$ cat config.mk
export PLATFORM = asap7
export DESIGN_NAME = seq_det_ctrl
export DESIGN_NICKNAME = d
export VERILOG_FILES = /design/src/rtl/seq_det_ctrl.sv
export SDC_FILE = /design/constraint.sdc
export NUM_CORES = 1
export LEC_CHECK = 0
export ABC_AREA = 1
export BUFFER_PORTS_ARGS = -buffer_cell BUFx2_ASAP7_75t_R
export CAP_MARGIN = 10
export CORE_ASPECT_RATIO = 0.5
export CORE_MARGIN = 1
export CORE_UTILIZATION = 49
export CORNER = BC
export CTS_CLUSTER_SIZE = 14
export DETAILED_ROUTE_END_ITERATION = 7
export PLACE_DENSITY = 0.73
export SYNTH_ARGS = -nofsm -noshare
export SYNTH_HDL_FRONTEND = slang
export SYNTH_SLANG_ARGS = --single-unit
$ cat constraint.sdc
# times in ps, capacitances in fF
create_clock -name clk -period 310 [get_ports clk]
set_clock_uncertainty 20 [all_clocks]
set_input_delay 15.5 -clock clk [delete_from_list [all_inputs] [get_ports clk]]
set_output_delay 15.5 -clock clk [all_outputs]
set_load 5 [all_outputs]
$ cat src/rtl/seq_det_ctrl.sv
// -----------------------------------------------------------------------------
// seq_det_ctrl
//   Session controller for an external Mealy "101" detector (overlapping).
//   A session is started from IDLE, clears the detector and the counters for
//   one cycle, then streams up to frame_len bits into the detector while
//   counting hits. A session ends when the frame is exhausted, when the hit
//   target is reached (if one is set), or on abort (no done pulse).
//
// Ports
//   clk          in   system clock, rising-edge active
//   reset        in   asynchronous active-high reset
//   start        in   session start request, only sampled in IDLE
//   abort        in   terminates an active session (CLEAR/SCAN)
//   frame_len    in   [7:0] number of bits to scan, latched on start
//   hit_target   in   [3:0] early-exit hit count, latched on start; 0 = none
//   x_in         in   serial stream, one bit per clock
//   det_hit      in   combinational hit from the attached detector
//   det_x        out  bit forwarded to the detector (0 outside SCAN)
//   det_clr      out  detector clear, high in IDLE and CLEAR
//   busy         out  high in CLEAR and SCAN
//   done         out  one-cycle completion pulse
//   found        out  target reached in the last completed session
//   hit_count    out  [3:0] hits in current/last session, saturating at 15
//   bit_count    out  [7:0] bits scanned in current/last session
// -----------------------------------------------------------------------------
module seq_det_ctrl (
  input  logic       clk,
  input  logic       reset,
  input  logic       start,
  input  logic       abort,
  input  logic [7:0] frame_len,
  input  logic [3:0] hit_target,
  input  logic       x_in,
  input  logic       det_hit,
  output logic       det_x,
  output logic       det_clr,
  output logic       busy,
  output logic       done,
  output logic       found,
  output logic [3:0] hit_count,
  output logic [7:0] bit_count
);

  typedef enum logic [1:0] {
    S_IDLE  = 2'd0,
    S_CLEAR = 2'd1,
    S_SCAN  = 2'd2,
    S_DONE  = 2'd3
  } state_t;

  state_t     r_state;
  state_t     w_state_next;
  logic [7:0] r_frame_len;
  logic [3:0] r_hit_target;
  logic [7:0] r_bit_count;
  logic [3:0] r_hit_count;
  logic       r_found;

  logic [7:0] w_bit_next;
  logic [3:0] w_hit_next;
  logic       w_last_bit;
  logic       w_target_hit;

  // Next-state and per-cycle scan arithmetic.
  // NOTE: every signal written here gets a default first, so no path can
  // leave a value unassigned and infer a latch.
  always_comb begin
    w_state_next = r_state;
    w_bit_next   = r_bit_count + 8'd1;
    w_hit_next   = r_hit_count;
    if (det_hit && (r_hit_count != 4'd15)) begin
      w_hit_next = r_hit_count + 4'd1;
    end
    w_last_bit   = (w_bit_next == r_frame_len);
    // The target can only be crossed on a hit cycle; once crossed the session
    // has already ended, so >= and == are equivalent here.
    w_target_hit = (r_hit_target != 4'd0) && (w_hit_next >= r_hit_target);

    case (r_state)
      S_IDLE: begin
        if (start) w_state_next = S_CLEAR;
      end
      S_CLEAR: begin
        if (abort)                    w_state_next = S_IDLE;
        else if (r_frame_len == 8'd0) w_state_next = S_DONE;
        else                          w_state_next = S_SCAN;
      end
      S_SCAN: begin
        // Abort has priority over both completion conditions.
        if (abort)                          w_state_next = S_IDLE;
        else if (w_last_bit || w_target_hit) w_state_next = S_DONE;
      end
      S_DONE:  w_state_next = S_IDLE;
      default: w_state_next = S_IDLE;
    endcase
  end

  // NOTE: sequential state uses non-blocking assignments only, so every
  // register samples the pre-edge values regardless of statement order.
  always_ff @(posedge clk or posedge reset) begin
    if (reset) begin
      r_state      <= S_IDLE;
      r_frame_len  <= 8'd0;
      r_hit_target <= 4'd0;
      r_bit_count  <= 8'd0;
      r_hit_count  <= 4'd0;
      r_found      <= 1'b0;
    end else begin
      r_state <= w_state_next;
      case (r_state)
        S_IDLE: begin
          if (start) begin
            r_frame_len  <= frame_len;
            r_hit_target <= hit_target;
          end
        end
        S_CLEAR: begin
          r_found <= 1'b0;
          // An abort here leaves the previous counter values untouched.
          if (!abort) begin
            r_bit_count <= 8'd0;
            r_hit_count <= 4'd0;
          end
        end
        S_SCAN: begin
          if (abort) begin
            r_found <= 1'b0;
          end else begin
            r_bit_count <= w_bit_next;
            r_hit_count <= w_hit_next;
            // found is resolved on entry to DONE so it is valid with the pulse.
            if (w_last_bit || w_target_hit) r_found <= w_target_hit;
          end
        end
        default: ;
      endcase
    end
  end

  assign det_x     = (r_state == S_SCAN) && x_in;
  assign det_clr   = (r_state == S_IDLE) || (r_state == S_CLEAR);
  assign busy      = (r_state == S_CLEAR) || (r_state == S_SCAN);
  assign done      = (r_state == S_DONE);
  assign found     = r_found;
  assign hit_count = r_hit_count;
  assign bit_count = r_bit_count;

endmodule

Yosys cells after proc, flatten, opt, wreduce, memory -nomap -nowiden
Index checks and enable logic that the tools add are counted.
{"block": "op_classes", "addsub": 2, "magnitude_cmp": 1, "n_eq_ne": 9, "mux": 16, "n_reduce_logical": 14}
{"operator": "8-bit 2-to-1 mux", "n": 2}
{"operator": "8-bit case mux with 2 select lines", "n": 1}
{"operator": "4-bit 2-to-1 mux", "n": 3}
{"operator": "8-bit by 1-bit adder with 8-bit output (second input constant)", "n": 1}
{"operator": "8-bit == test", "n": 1}
{"operator": "8-bit logical NOT", "n": 1}
{"operator": "2-bit 2-to-1 mux", "n": 4}
{"operator": "2-bit case mux with 4 select lines", "n": 1}
{"operator": "4-bit case mux with 2 select lines", "n": 1}
{"operator": "2-bit inequality test (second input constant)", "n": 3}
{"operator": "2-bit AND reduction", "n": 3}
{"operator": "4-bit by 1-bit adder with 4-bit output (second input constant)", "n": 1}
{"operator": "2-bit == test (second input constant)", "n": 2}
{"operator": "4-bit greater-or-equal comparator", "n": 1}
{"operator": "4-bit inequality test (second input constant)", "n": 1}
{"operator": "4-bit nonzero test", "n": 1}
{"operator": "1-bit logical AND", "n": 3}
{"operator": "1-bit logical OR", "n": 3}
{"operator": "1-bit 2-to-1 mux", "n": 3}
{"operator": "3-bit inequality test (second input constant)", "n": 1}
{"operator": "3-bit AND reduction", "n": 1}
{"operator": "2-bit by 1-bit == test with 1-bit output (second input constant)", "n": 1}
{"operator": "2-bit logical NOT", "n": 1}
{"operator": "1-bit case mux with 2 select lines", "n": 1}
{"operator": "2-bit nonzero test", "n": 1}
{"block": "totals", "regBits": 27, "in_bits": 18, "out_inout_bits": 17, "elab_cells": 48}

Longest topological paths before layout
Gate-level depths: netlist of run 1.
{"block": "depth", "word_depth": 9, "depth_mapped": 12, "ltp_nobuf": 12}

Worst setup path before layout of run 1
Ideal clock, no wire load.
{"block": "synth_path", "path_type": "register -> register", "from": "register r_bit_count[0] (netlist: bit_count[0])", "to": "register r_state[0]", "setup_time_ps": 14.9, "t_arrival_ps": 192.9, "required_time_ps": 275.1, "slack_ps": 82.2, "stages_incl_launch_ff": 13, "path_buffers": 0, "period_less_slack_ps": 227.8, "path_cell_list": "DFFASRHQNx1 -> NOR2x2 -> NAND2x2 -> NOR2x2 -> NAND2x2 -> INVx2 -> OAI21x1 -> NAND2x1 -> NOR2x1 -> NAND2x1 -> NAND2x1 -> NAND2x1 -> NOR2x1"}
{"block": "synth_via", "elab_chain_len": 5}
{"element": "start: declaration", "line_no": "55", "text": "logic [7:0] r_bit_count;"}
{"element": "start signal: assignment", "line_no": "129", "text": "r_bit_count <= w_bit_next;"}
{"element": "8-bit by 1-bit adder with 8-bit output", "line_no": "69", "text": "w_bit_next = r_bit_count + 8'd1;"}
{"element": "8-bit == test", "line_no": "74", "text": "w_last_bit = (w_bit_next == r_frame_len);"}
{"element": "1-bit logical OR", "line_no": "91", "text": "else if (w_last_bit || w_target_hit) w_state_next = S_DONE;"}
{"element": "3-bit inequality test (no source line)"}
{"element": "2-bit AND reduction (no source line)"}
{"element": "end signal: assignment", "line_no": "109", "text": "r_state <= w_state_next;"}
{"element": "end: declaration", "line_no": "51", "text": "state_t r_state;"}
Every way passes these cells.
A chain may end at the register's enable or synchronous reset.

Final worst setup path of run 1
Ends and elaborated chain as after synthesis.

==> impl_metrics.py, run 1 <==
metrics = {
    "cells_and_area": {
        "layout_common_cells": "BUFx2, DFFASRHQNx1, TIEHIx1",
        "layout-drive-gt1-share": 0.389,
        "n_fill_cell": 287,
        "post-route-util": 0.658,
        "stdcell_count": 339,
        "final_nets": 320,
        "syn2layout_area_growth_pct": 31.1,
        "diodes": 0,
        "layout_commonest_cell": "BUFx2",
    },
    "setup_path": {
        "cp.required_ps": 320,
        "worstSetupStartpointType": "register",
        "r2r_end": "r_state[0]",
        "critical_path_class": "register to register",
        "reg2reg_depth": 12,
        "regToRegSetupSlack_ps": 68,
        "crit_end": "r_state[0]",
        "crit_path_start": "bit_count[0]",
        "r2r-start": "bit_count[0]",
        "worstPathArrival_ps": 252,
        "path_max_fanout": 5,
        "crit_path_end_kind": "register",
    },
    "place": {
        "numPlacedInstances": 285,
        "gp_congestion": 0.521,
        "dp_hpwl_um": 387,
        "portBuffers": 34,
    },
    "clocking": {
        "clock_sinks": 27,
        "cts_root_buf": "BUFx2",
        "tritoncts": "built",
        "cts_buffers": 3,
        "htreeDepth": 1,
        "clock_path_buffers": 2,
        "clk_latency_ps": 39,
        "post_cts_resized": 0,
        "clk_pin_slew_ps": 38,
    },
    "synth": {
        "synth_top_area_frac": 0.383,
        "yosysWarnings": 1,
        "synth_top_area_cell": "DFFASRHQNx1",
        "yosysUniqueCellTypes": 30,
        "synthCells": 192,
        "syn-cell-area_um2": 26.7,
        "synth.area.top_cells": "DFFASRHQNx1, NAND2x1, AOI21x1, NOR2x1, XOR2x2",
        "ys_seq_elements": 27,
        "yosysSeqAreaShare": 0.383,
        "syn_area_per_cell_um2": 0.139,
    },
    "pwr": {
        "ir_worst_vdd_mv": 7.72,
        "p_leak_nw": 17.5,
        "p_per_area_nw_per_um2": 18700,
    },
    "route": {
        "drc": 0,
        "wl_per_cell_um": 1.52,
        "firstDrtPassIters": 4,
        "ant_nets": 0,
        "drt-vias-per-instance": 5.94,
        "vias": 2013,
        "wirelength_um": 515,
        "drt_iter0_markers": 21,
    },
    "global_route": {
        "grt_pass1_wl_um": 881,
        "track_usage": 0.0763,
        "grt_pass1_vias": 1972,
        "grt_max_degree": 28,
        "grt_overflow": 0,
    },
    "timing": {
        "hold_viol_final": 0,
        "slew_headroom": 0.468,
        "report.final.slew_viol_count": 0,
        "setup_viol_count_final": 0,
        "period_needed_ps": 242,
        "worst_pin_slew_ps": 170,
        "finalCritPeriodShare": 0.780,
        "max_freq_ghz": 4.14,
        "grt_setup_unrepaired": "false",
        "setup_tns_ps": 0,
    },
    "floorplan": {
        "dieArea_um2": 89.8,
        "rows": 19,
        "die_x_um": 12.4,
        "fp.coreArea_um2": 53.2,
        "start_util": 0.502,
        "io_pins": 35,
        "die_h_um": 7.22,
    },
    "min_path": {
        "min_path_type": "input port to register",
        "min-delay-start": "start",
    },
    "status": {
        "status": "finished clean",
    },
    "flow_run": {
        "drv_cap": 0,
    },
}
power by group:
part           internal [W]  switching, W
logic              0.000178      0.000193
clock network     0.0000157     0.0000435
registers          0.000167     0.0000565
synth_stat cells:
cell         number
INVx2             7
BUFx2             4
TIEHIx1           1
XOR2x1            1
INVx3             1
DFFASRHQNx1      27
OAI21x1           9
NOR2x2            3
AND2x6            1
AOI211x1          1
NOR2x1           16
NAND3x2           1
AOI21x1          13
XOR2x2            8
NOR3x1            3
INVx1            23
NAND3x1           6
AO22x1            7
OA21x2            5
AND2x2            1
AO32x1            2
XNOR2x1           2
AND5x1            1
OAI22x1           1
NAND2x2           2
NAND2x1          24
AND3x1           12
BUFx3             1
AND4x1            1
AO21x1            8
worst max-delay path, cell delays in order (launching register included):
cell and delay, ps:
DFFASRHQNx1 64, NOR2x2 25, NAND2x2 18, NOR2x2 17, NAND2x2 16, INVx2 7
OAI21x1 10, NAND2x1 8, NOR2x1 9, NAND2x1 10, NAND2x1 10, NAND2x1 8
NOR2x1 7
metal layers:
metal	vias up	share of wire	GRT usage	wire, um
M1	810	-	-	-
M2	1075	0.39	0.167	199
M3	101	0.50	0.164	256
M4	27	0.082	0.0254	42
M5	0	0.031	0.0143	16
M6	0	0	0	0
M7	-	0	0	0
repair_timing:
item | CTS | global route
setup endpoints to repair | 0 | 0
setup buffers | 0 | 0
endpoints found under the hold margin | 47 | 0
hold buffers | 50 | 0
final cells by class:
class / instances / area (um2) / share of cell area
Multi-Input combinational cell: 128 / 14.6 / 0.416
Sequential cell: 27 / 10.2 / 0.293
Timing Repair Buffer: 84 / 6.12 / 0.175
Inverter: 31 / 1.49 / 0.0425
Tie cell: 27 / 1.18 / 0.0338
Tap cell: 38 / 1.11 / 0.0317
Clock buffer: 3 / 0.219 / 0.00625
Clock inverter: 1 / 0.0875 / 0.00250
how the worst min path moves through the flow:
stage / end / slack [ps] / cells after the start
finish: r_state[0] / 2 / 6
global route: r_frame_len[0] / 2 / 5
CTS: r_state[0] / 1 / 6
detailed placement: r_state[1] / 11 / 2
global placement: r_state[1] / 11 / 2
floorplan: r_state[1] / -5 / 1
logic make-up (layout without fill, tap and decap cells):
kind of cell | after synthesis | count (layout) | synth area share
xor gates and xnor gates | 11 | 11 | 0.0677
buffers and inverters | 36 | 119 | 0.0699
other | 1 | 27 | 0.00164
AOI/OAI and AO/OA | 46 | 46 | 0.197
DFF | 27 | 27 | 0.383
and+or+nand+nor | 71 | 71 | 0.281
through the flow:
step | hold WS [ps] | setup slack, ps | area (um2) | power, W
2_1_floorplan | -4.53 | 82.2 | 27.8 | 0.000502
3_3_place_gp | 10.6 | 76.5 | 31.0 | 0.000544
3_5_place_dp | 10.7 | 72.3 | 31.0 | 0.000547
4_1_cts | 1.08 | 68.6 | 35.0 | 0.000653
5_1_grt | 1.97 | 58.8 | 35.0 | 0.000676
6_report | 1.75 | 68.3 | 35.0 | 0.000654
state kept, by name (all words and copies together), names as in the netlist:
signal,count
r_state,2
r_hit_target,4
r_frame_len,8
found,1
bit_count,8
hit_count,4
Note: power is estimated with default switching activity, not from simulation.
==> run 2, diff against run 1 <==
--- a/config.mk
+++ b/config.mk
@@ -14,7 +14,7 @@
 export CORNER = BC
 export CTS_CLUSTER_SIZE = 14
 export DETAILED_ROUTE_END_ITERATION = 7
-export PLACE_DENSITY = 0.73
+export PLACE_DENSITY = 0.76
 export SYNTH_ARGS = -nofsm -noshare
 export SYNTH_HDL_FRONTEND = slang
 export SYNTH_SLANG_ARGS = --single-unit
==> constraint.sdc (replaced) <==
# times in ps, capacitances in fF
create_clock -name clk -period 205 [get_ports clk]
set_clock_uncertainty 20 [all_clocks]
set_input_delay 10.25 -clock clk [delete_from_list [all_inputs] [get_ports clk]]
set_output_delay 10.25 -clock clk [all_outputs]
set_load 5 [all_outputs]
==> impl_metrics.py, run 2 (same netlist as run 1, synthesis figures left out) <==
metrics = {
    "status": {
        "status": "finished, violations left",
        "violations": "negative hold slack, negative setup slack",
    },
    "cells_and_area": {
        "layout_commonest_cell": "BUFx2",
        "diodes": 0,
        "layout-drive-gt1-share": 0.461,
        "syn2layout_area_growth_pct": 42.5,
        "final_nets": 353,
        "layout_common_cells": "BUFx2, DFFASRHQNx1, TIEHIx1",
        "n_fill_cell": 271,
        "final_cell_area_um2": 38.0,
        "stdcell_count": 372,
    },
    "floorplan": {
        "die_x_um": 12.4,
        "start_util": 0.502,
        "fp.coreArea_um2": 53.2,
        "rows": 19,
        "io_pins": 35,
        "dieArea_um2": 89.8,
        "die_h_um": 7.22,
    },
    "setup_path": {
        "path_buf_inv": 1,
        "worstSetupStartpointType": "register",
        "reg2reg_depth": 12,
        "r2r_end": "r_state[0]",
        "crit_chain": "NOR2x2, NAND2x2, NOR2x2, NAND2x2, INVx2, OAI21x1, NAND2x1, NOR2x1, NAND2x1, NAND2x1, NAND2x1, NOR2x1",
        "slowest_stage": "DFFASRHQNx1",
        "critical_path_class": "register to register",
        "path_max_fanout": 5,
        "cp_top_family": "simple AND/OR/NAND/NOR gates",
        "worstPathArrival_ps": 235,
        "regToRegSetupSlack_ps": -26,
        "crit_path_end_kind": "register",
        "r2r-start": "bit_count[1]",
        "cp.required_ps": 210,
        "slowest_delay_ps": 54,
        "path_common_cell": "NAND2x1",
        "crit_path_start": "bit_count[1]",
    },
    "timing": {
        "hold_slack_ps": -1.83,
        "hold_viol_final": 1,
        "max_freq_ghz": 4.34,
        "report.final.slew_viol_count": 0,
        "period_needed_ps": 231,
        "slew_headroom": 0.770,
        "setup_ws_ps": -25.6,
        "worst_pin_slew_ps": 73.7,
        "finalCritPeriodShare": 1.13,
        "setup_viol_count_final": 2,
        "grt_setup_unrepaired": "true",
    },
    "global_route": {
        "grt_pass1_vias": 2192,
        "grt_overflow": 0,
        "grt_max_degree": 28,
        "grt_pass1_wl_um": 969,
        "track_usage": 0.0843,
    },
    "route": {
        "ant_nets": 0,
        "firstDrtPassIters": 4,
        "wl_per_cell_um": 1.58,
        "vias": 2222,
        "drt-vias-per-instance": 5.97,
        "drc": 0,
        "drt_iter0_markers": 27,
        "wirelength_um": 589,
    },
    "pwr": {
        "p_leak_nw": 21.2,
        "ir_worst_vdd_mv": 12.0,
        "p_per_area_nw_per_um2": 28000,
    },
    "clocking": {
        "clk_latency_ps": 40,
        "cts_buffers": 3,
        "clock_path_buffers": 2,
        "clk_pin_slew_ps": 36,
        "clock_sinks": 27,
        "htreeDepth": 1,
        "tritoncts": "built",
        "cts_root_buf": "BUFx2",
    },
    "place": {
        "numPlacedInstances": 308,
        "dp_hpwl_um": 419,
        "gp_congestion": 0.563,
        "portBuffers": 34,
        "placed_area_um2": 33.2,
    },
    "min_path": {
        "min_path_type": "input port to asynchronous set/reset pin",
    },
    "flow_run": {
        "drv_cap": 0,
    },
}
==> run 2: cell count changes in the layout (fill, tap and decap cells not counted), sizes merged <==
cell / before / now
BUF: 87 / 120
==> run 2: timing repair <==
| action | in CTS | in global routing |
|---|---|---|
| resized for setup | 1 | 1 |
| setup buffers | 1 | 2 |
| hold endpoints to repair | 53 | 0 |
| hold buffers | 57 | 0 |
| endpoints found under the setup margin | 2 | 4 |
| pin swaps | 0 | 0 |
==> run 2: report_power, final <==
part | switching (W) | internal (W)
logic | 0.000334 | 0.000326
clock network | 0.0000642 | 0.0000237
registers | 0.0000658 | 0.000252
total | 0.000464 | 0.000602
==> run 2: worst max-delay path by stage <==
stage / endpoint / cells after the start
after floorplan: r_state[0] / 12
after detailed placement: r_state[0] / 12
after global routing: r_state[0] / 12
after CTS: r_state[0] / 12
after global placement: r_state[0] / 12
final: r_state[0] / 12
==> run 2: area by class of cell <==
class                   count  area (um2)  area share
flip-flops and latches     27        10.2       0.269
tie cells                  27        1.18      0.0310
repair buffers            117        9.03       0.237
clock buffers               3       0.219     0.00575
clock inverters             1      0.0875     0.00230
multi-input cells         128        14.7       0.386
well taps                  38        1.11      0.0291
inverters                  31        1.52      0.0399
==> run 2: worst min-delay path, cell delays in order <==
cell and delay (ps):
BUFx2 10, BUFx2 12, BUFx2 12, INVx1 4
BUFx2 11, BUFx3 27
==> run 2: layer usage <==
layer | GRT usage | wire length, um
M4 | 0.0213 | 54
M7 | 0 | 0
M2 | 0.180 | 198
M3 | 0.189 | 317
M5 | 0.0173 | 19
M6 | 0 | 0
==> run 2: stage by stage <==
step	util	power, W	setup slack (ps)	setup TNS (ps)	hold slack [ps]
CTS	0.712	0.00105	-23.3	-43.7	3.02
global placement	0.625	0.000875	-15.1	-25.2	6.72
global route	0.715	0.00110	-34.5	-63.8	1.20
finish	0.715	0.00107	-25.6	-47.7	-1.83
detailed placement	0.625	0.000881	-16.1	-28.6	6.80
floorplan	-	0.000766	-19.6	-38.5	-11.1
==> run 3, diff against run 2 <==
--- a/config.mk
+++ b/config.mk
@@ -15,6 +15,7 @@
 export CTS_CLUSTER_SIZE = 14
 export DETAILED_ROUTE_END_ITERATION = 7
 export PLACE_DENSITY = 0.76
+export SETUP_SLACK_MARGIN = 20.0
 export SYNTH_ARGS = -nofsm -noshare
 export SYNTH_HDL_FRONTEND = slang
 export SYNTH_SLANG_ARGS = --single-unit
==> impl_metrics.py, run 3 (same netlist as run 1, synthesis figures left out) <==
metrics = {
    "timing": {
        "report.final.slew_viol_count": 0,
        "worst_pin_slew_ps": 49.0,
        "setup_ws_ps": -21.3,
        "hold_viol_final": 0,
        "max_freq_ghz": 4.42,
        "grt_setup_unrepaired": "true",
        "period_needed_ps": 226,
        "setup_viol_count_final": 2,
        "finalCritPeriodShare": 1.10,
        "slew_headroom": 0.847,
        "setup_tns_ps": -40.8,
    },
    "setup_path": {
        "r2r_end": "r_state[0]",
        "slowest_stage": "DFFASRHQNx1",
        "path_max_fanout": 2,
        "crit_path_start": "bit_count[0]",
        "worstSetupStartpointType": "register",
        "crit_end": "r_state[0]",
        "regToRegSetupSlack_ps": -21,
        "critical_path_class": "register to register",
        "cp_num_cells": 11,
        "reg2reg_depth": 11,
        "cp_top_family": "simple AND/OR/NAND/NOR gates",
        "crit_path_end_kind": "register",
        "path_common_cell": "NAND2x1",
        "path_buf_inv": 1,
        "slowest_delay_ps": 54,
        "crit_chain": "BUFx3, XOR2x2, XOR2x2, NAND2x1, NOR2x1, NAND2x1, NOR2x1, NAND2x1, NAND2x1, NAND2x1, NOR2x1",
        "worstPathArrival_ps": 232,
        "r2r-start": "bit_count[0]",
        "cp.required_ps": 211,
    },
    "floorplan": {
        "fp.coreArea_um2": 53.2,
        "rows": 19,
        "start_util": 0.502,
        "die_x_um": 12.4,
        "io_pins": 35,
        "die_h_um": 7.22,
        "dieArea_um2": 89.8,
    },
    "clocking": {
        "clk_latency_ps": 38,
        "clk_pin_slew_ps": 34,
        "clock_sinks": 27,
        "htreeDepth": 1,
        "cts_root_buf": "BUFx2",
        "clock_path_buffers": 2,
        "cts_buffers": 3,
        "tritoncts": "built",
    },
    "global_route": {
        "track_usage": 0.0888,
        "grt_pass1_vias": 2247,
        "grt_pass1_wl_um": 1000,
        "grt_max_degree": 18,
        "grt_overflow": 0,
    },
    "route": {
        "drc": 0,
        "wirelength_um": 616,
        "vias": 2243,
        "wl_per_cell_um": 1.64,
        "drt_iter0_markers": 60,
        "firstDrtPassIters": 3,
        "ant_nets": 0,
        "drt-vias-per-instance": 5.98,
    },
    "cells_and_area": {
        "multi_input_area_um2": 15.1,
        "n_fill_cell": 252,
        "final_cell_area_um2": 38.9,
        "layout-drive-gt1-share": 0.484,
        "diodes": 0,
        "layout_commonest_cell": "BUFx2",
        "regArea_um2": 10.2,
        "layout_common_cells": "BUFx2, BUFx3, DFFASRHQNx1, TIEHIx1, NAND2x1",
        "syn2layout_area_growth_pct": 45.6,
        "final_nets": 356,
        "stdcell_count": 375,
    },
    "pwr": {
        "p_per_area_nw_per_um2": 27700,
        "ir_worst_vdd_mv": 12.3,
        "p_leak_nw": 22.4,
        "power_w": 0.00108,
    },
    "place": {
        "numPlacedInstances": 310,
        "placed_area_um2": 33.8,
        "dp_hpwl_um": 417,
        "portBuffers": 34,
        "gp_congestion": 0.560,
        "post-place-ws_ps": -16.2,
    },
    "min_path": {
        "min-delay-start": "det_hit",
        "min_path_type": "input port to register",
    },
    "flow_run": {
        "drv_cap": 0,
    },
    "status": {
        "violations": "negative setup slack",
        "status": "finished, violations left",
    },
}
[run 3: cell count changes in the layout (fill, tap and decap cells not counted), moves of 2 or more]
cell / change
INVx1: -2
NAND2x2: +2
BUFx2: -6
INVx2: +2
BUFx3: +7
[run 3: worst register-to-register path, stage by stage (launching register included)]
cell and delay [ps]:
DFFASRHQNx1 54, BUFx3 20, XOR2x2 25, XOR2x2 25, NAND2x1 8, NOR2x1 10, NAND2x1 8, NOR2x1 9
NAND2x1 10, NAND2x1 10, NAND2x1 8, NOR2x1 7
[run 3: metal layers]
metal | wire length [um] | GRT usage
M2 | 195 | 0.178
M3 | 336 | 0.208
M4 | 61 | 0.0217
M5 | 23 | 0.0207
M6 | 0 | 0
M7 | 0 | 0
[run 3: repair_timing]
action,4_1_cts,5_1_grt
hold buffers,52,1
setup buffers,5,2
gates cloned,0,1
gates resized for setup,1,9
hold endpoints to repair,40,5
pin swaps,0,3
endpoints found under the setup margin,17,9
[run 3: layout make-up]
type	count	share of cell area
Multi-Input combinational cell	129	0.389
Sequential cell	27	0.263
Timing Repair Buffer	119	0.242
Inverter	31	0.0398
Tie cell	27	0.0304
Tap cell	38	0.0285
Clock buffer	4	0.00750
[run 3: worst min path at each step]
stage	end	slack, ps	cells past startpoint
global route	hit_count[0]	4	5
global placement	r_state[1]	2	2
detailed placement	r_state[1]	2	2
finish	hit_count[0]	4	5
floorplan	r_state[1]	-13	1
CTS	hit_count[3]	0.4	6
[run 3: per-stage QoR]
stage | hold slack, ps | utilization
after floorplan | -13.2 | -
after global placement | 2.14 | 0.635
after detailed placement | 2.48 | 0.635
after CTS | 0.365 | 0.720
after global routing | 3.52 | 0.731
final | 3.67 | 0.731
[run 3: report_power, final]
| group | switching [W] | internal, W | total [W] |
|---|---|---|---|
| combinational | 0.000351 | 0.000320 | 0.000671 |
| sequential | 0.0000665 | 0.000252 | 0.000319 |
| clock | 0.0000601 | 0.0000263 | 0.0000864 |
| total | 0.000478 | 0.000599 | 0.00108 |
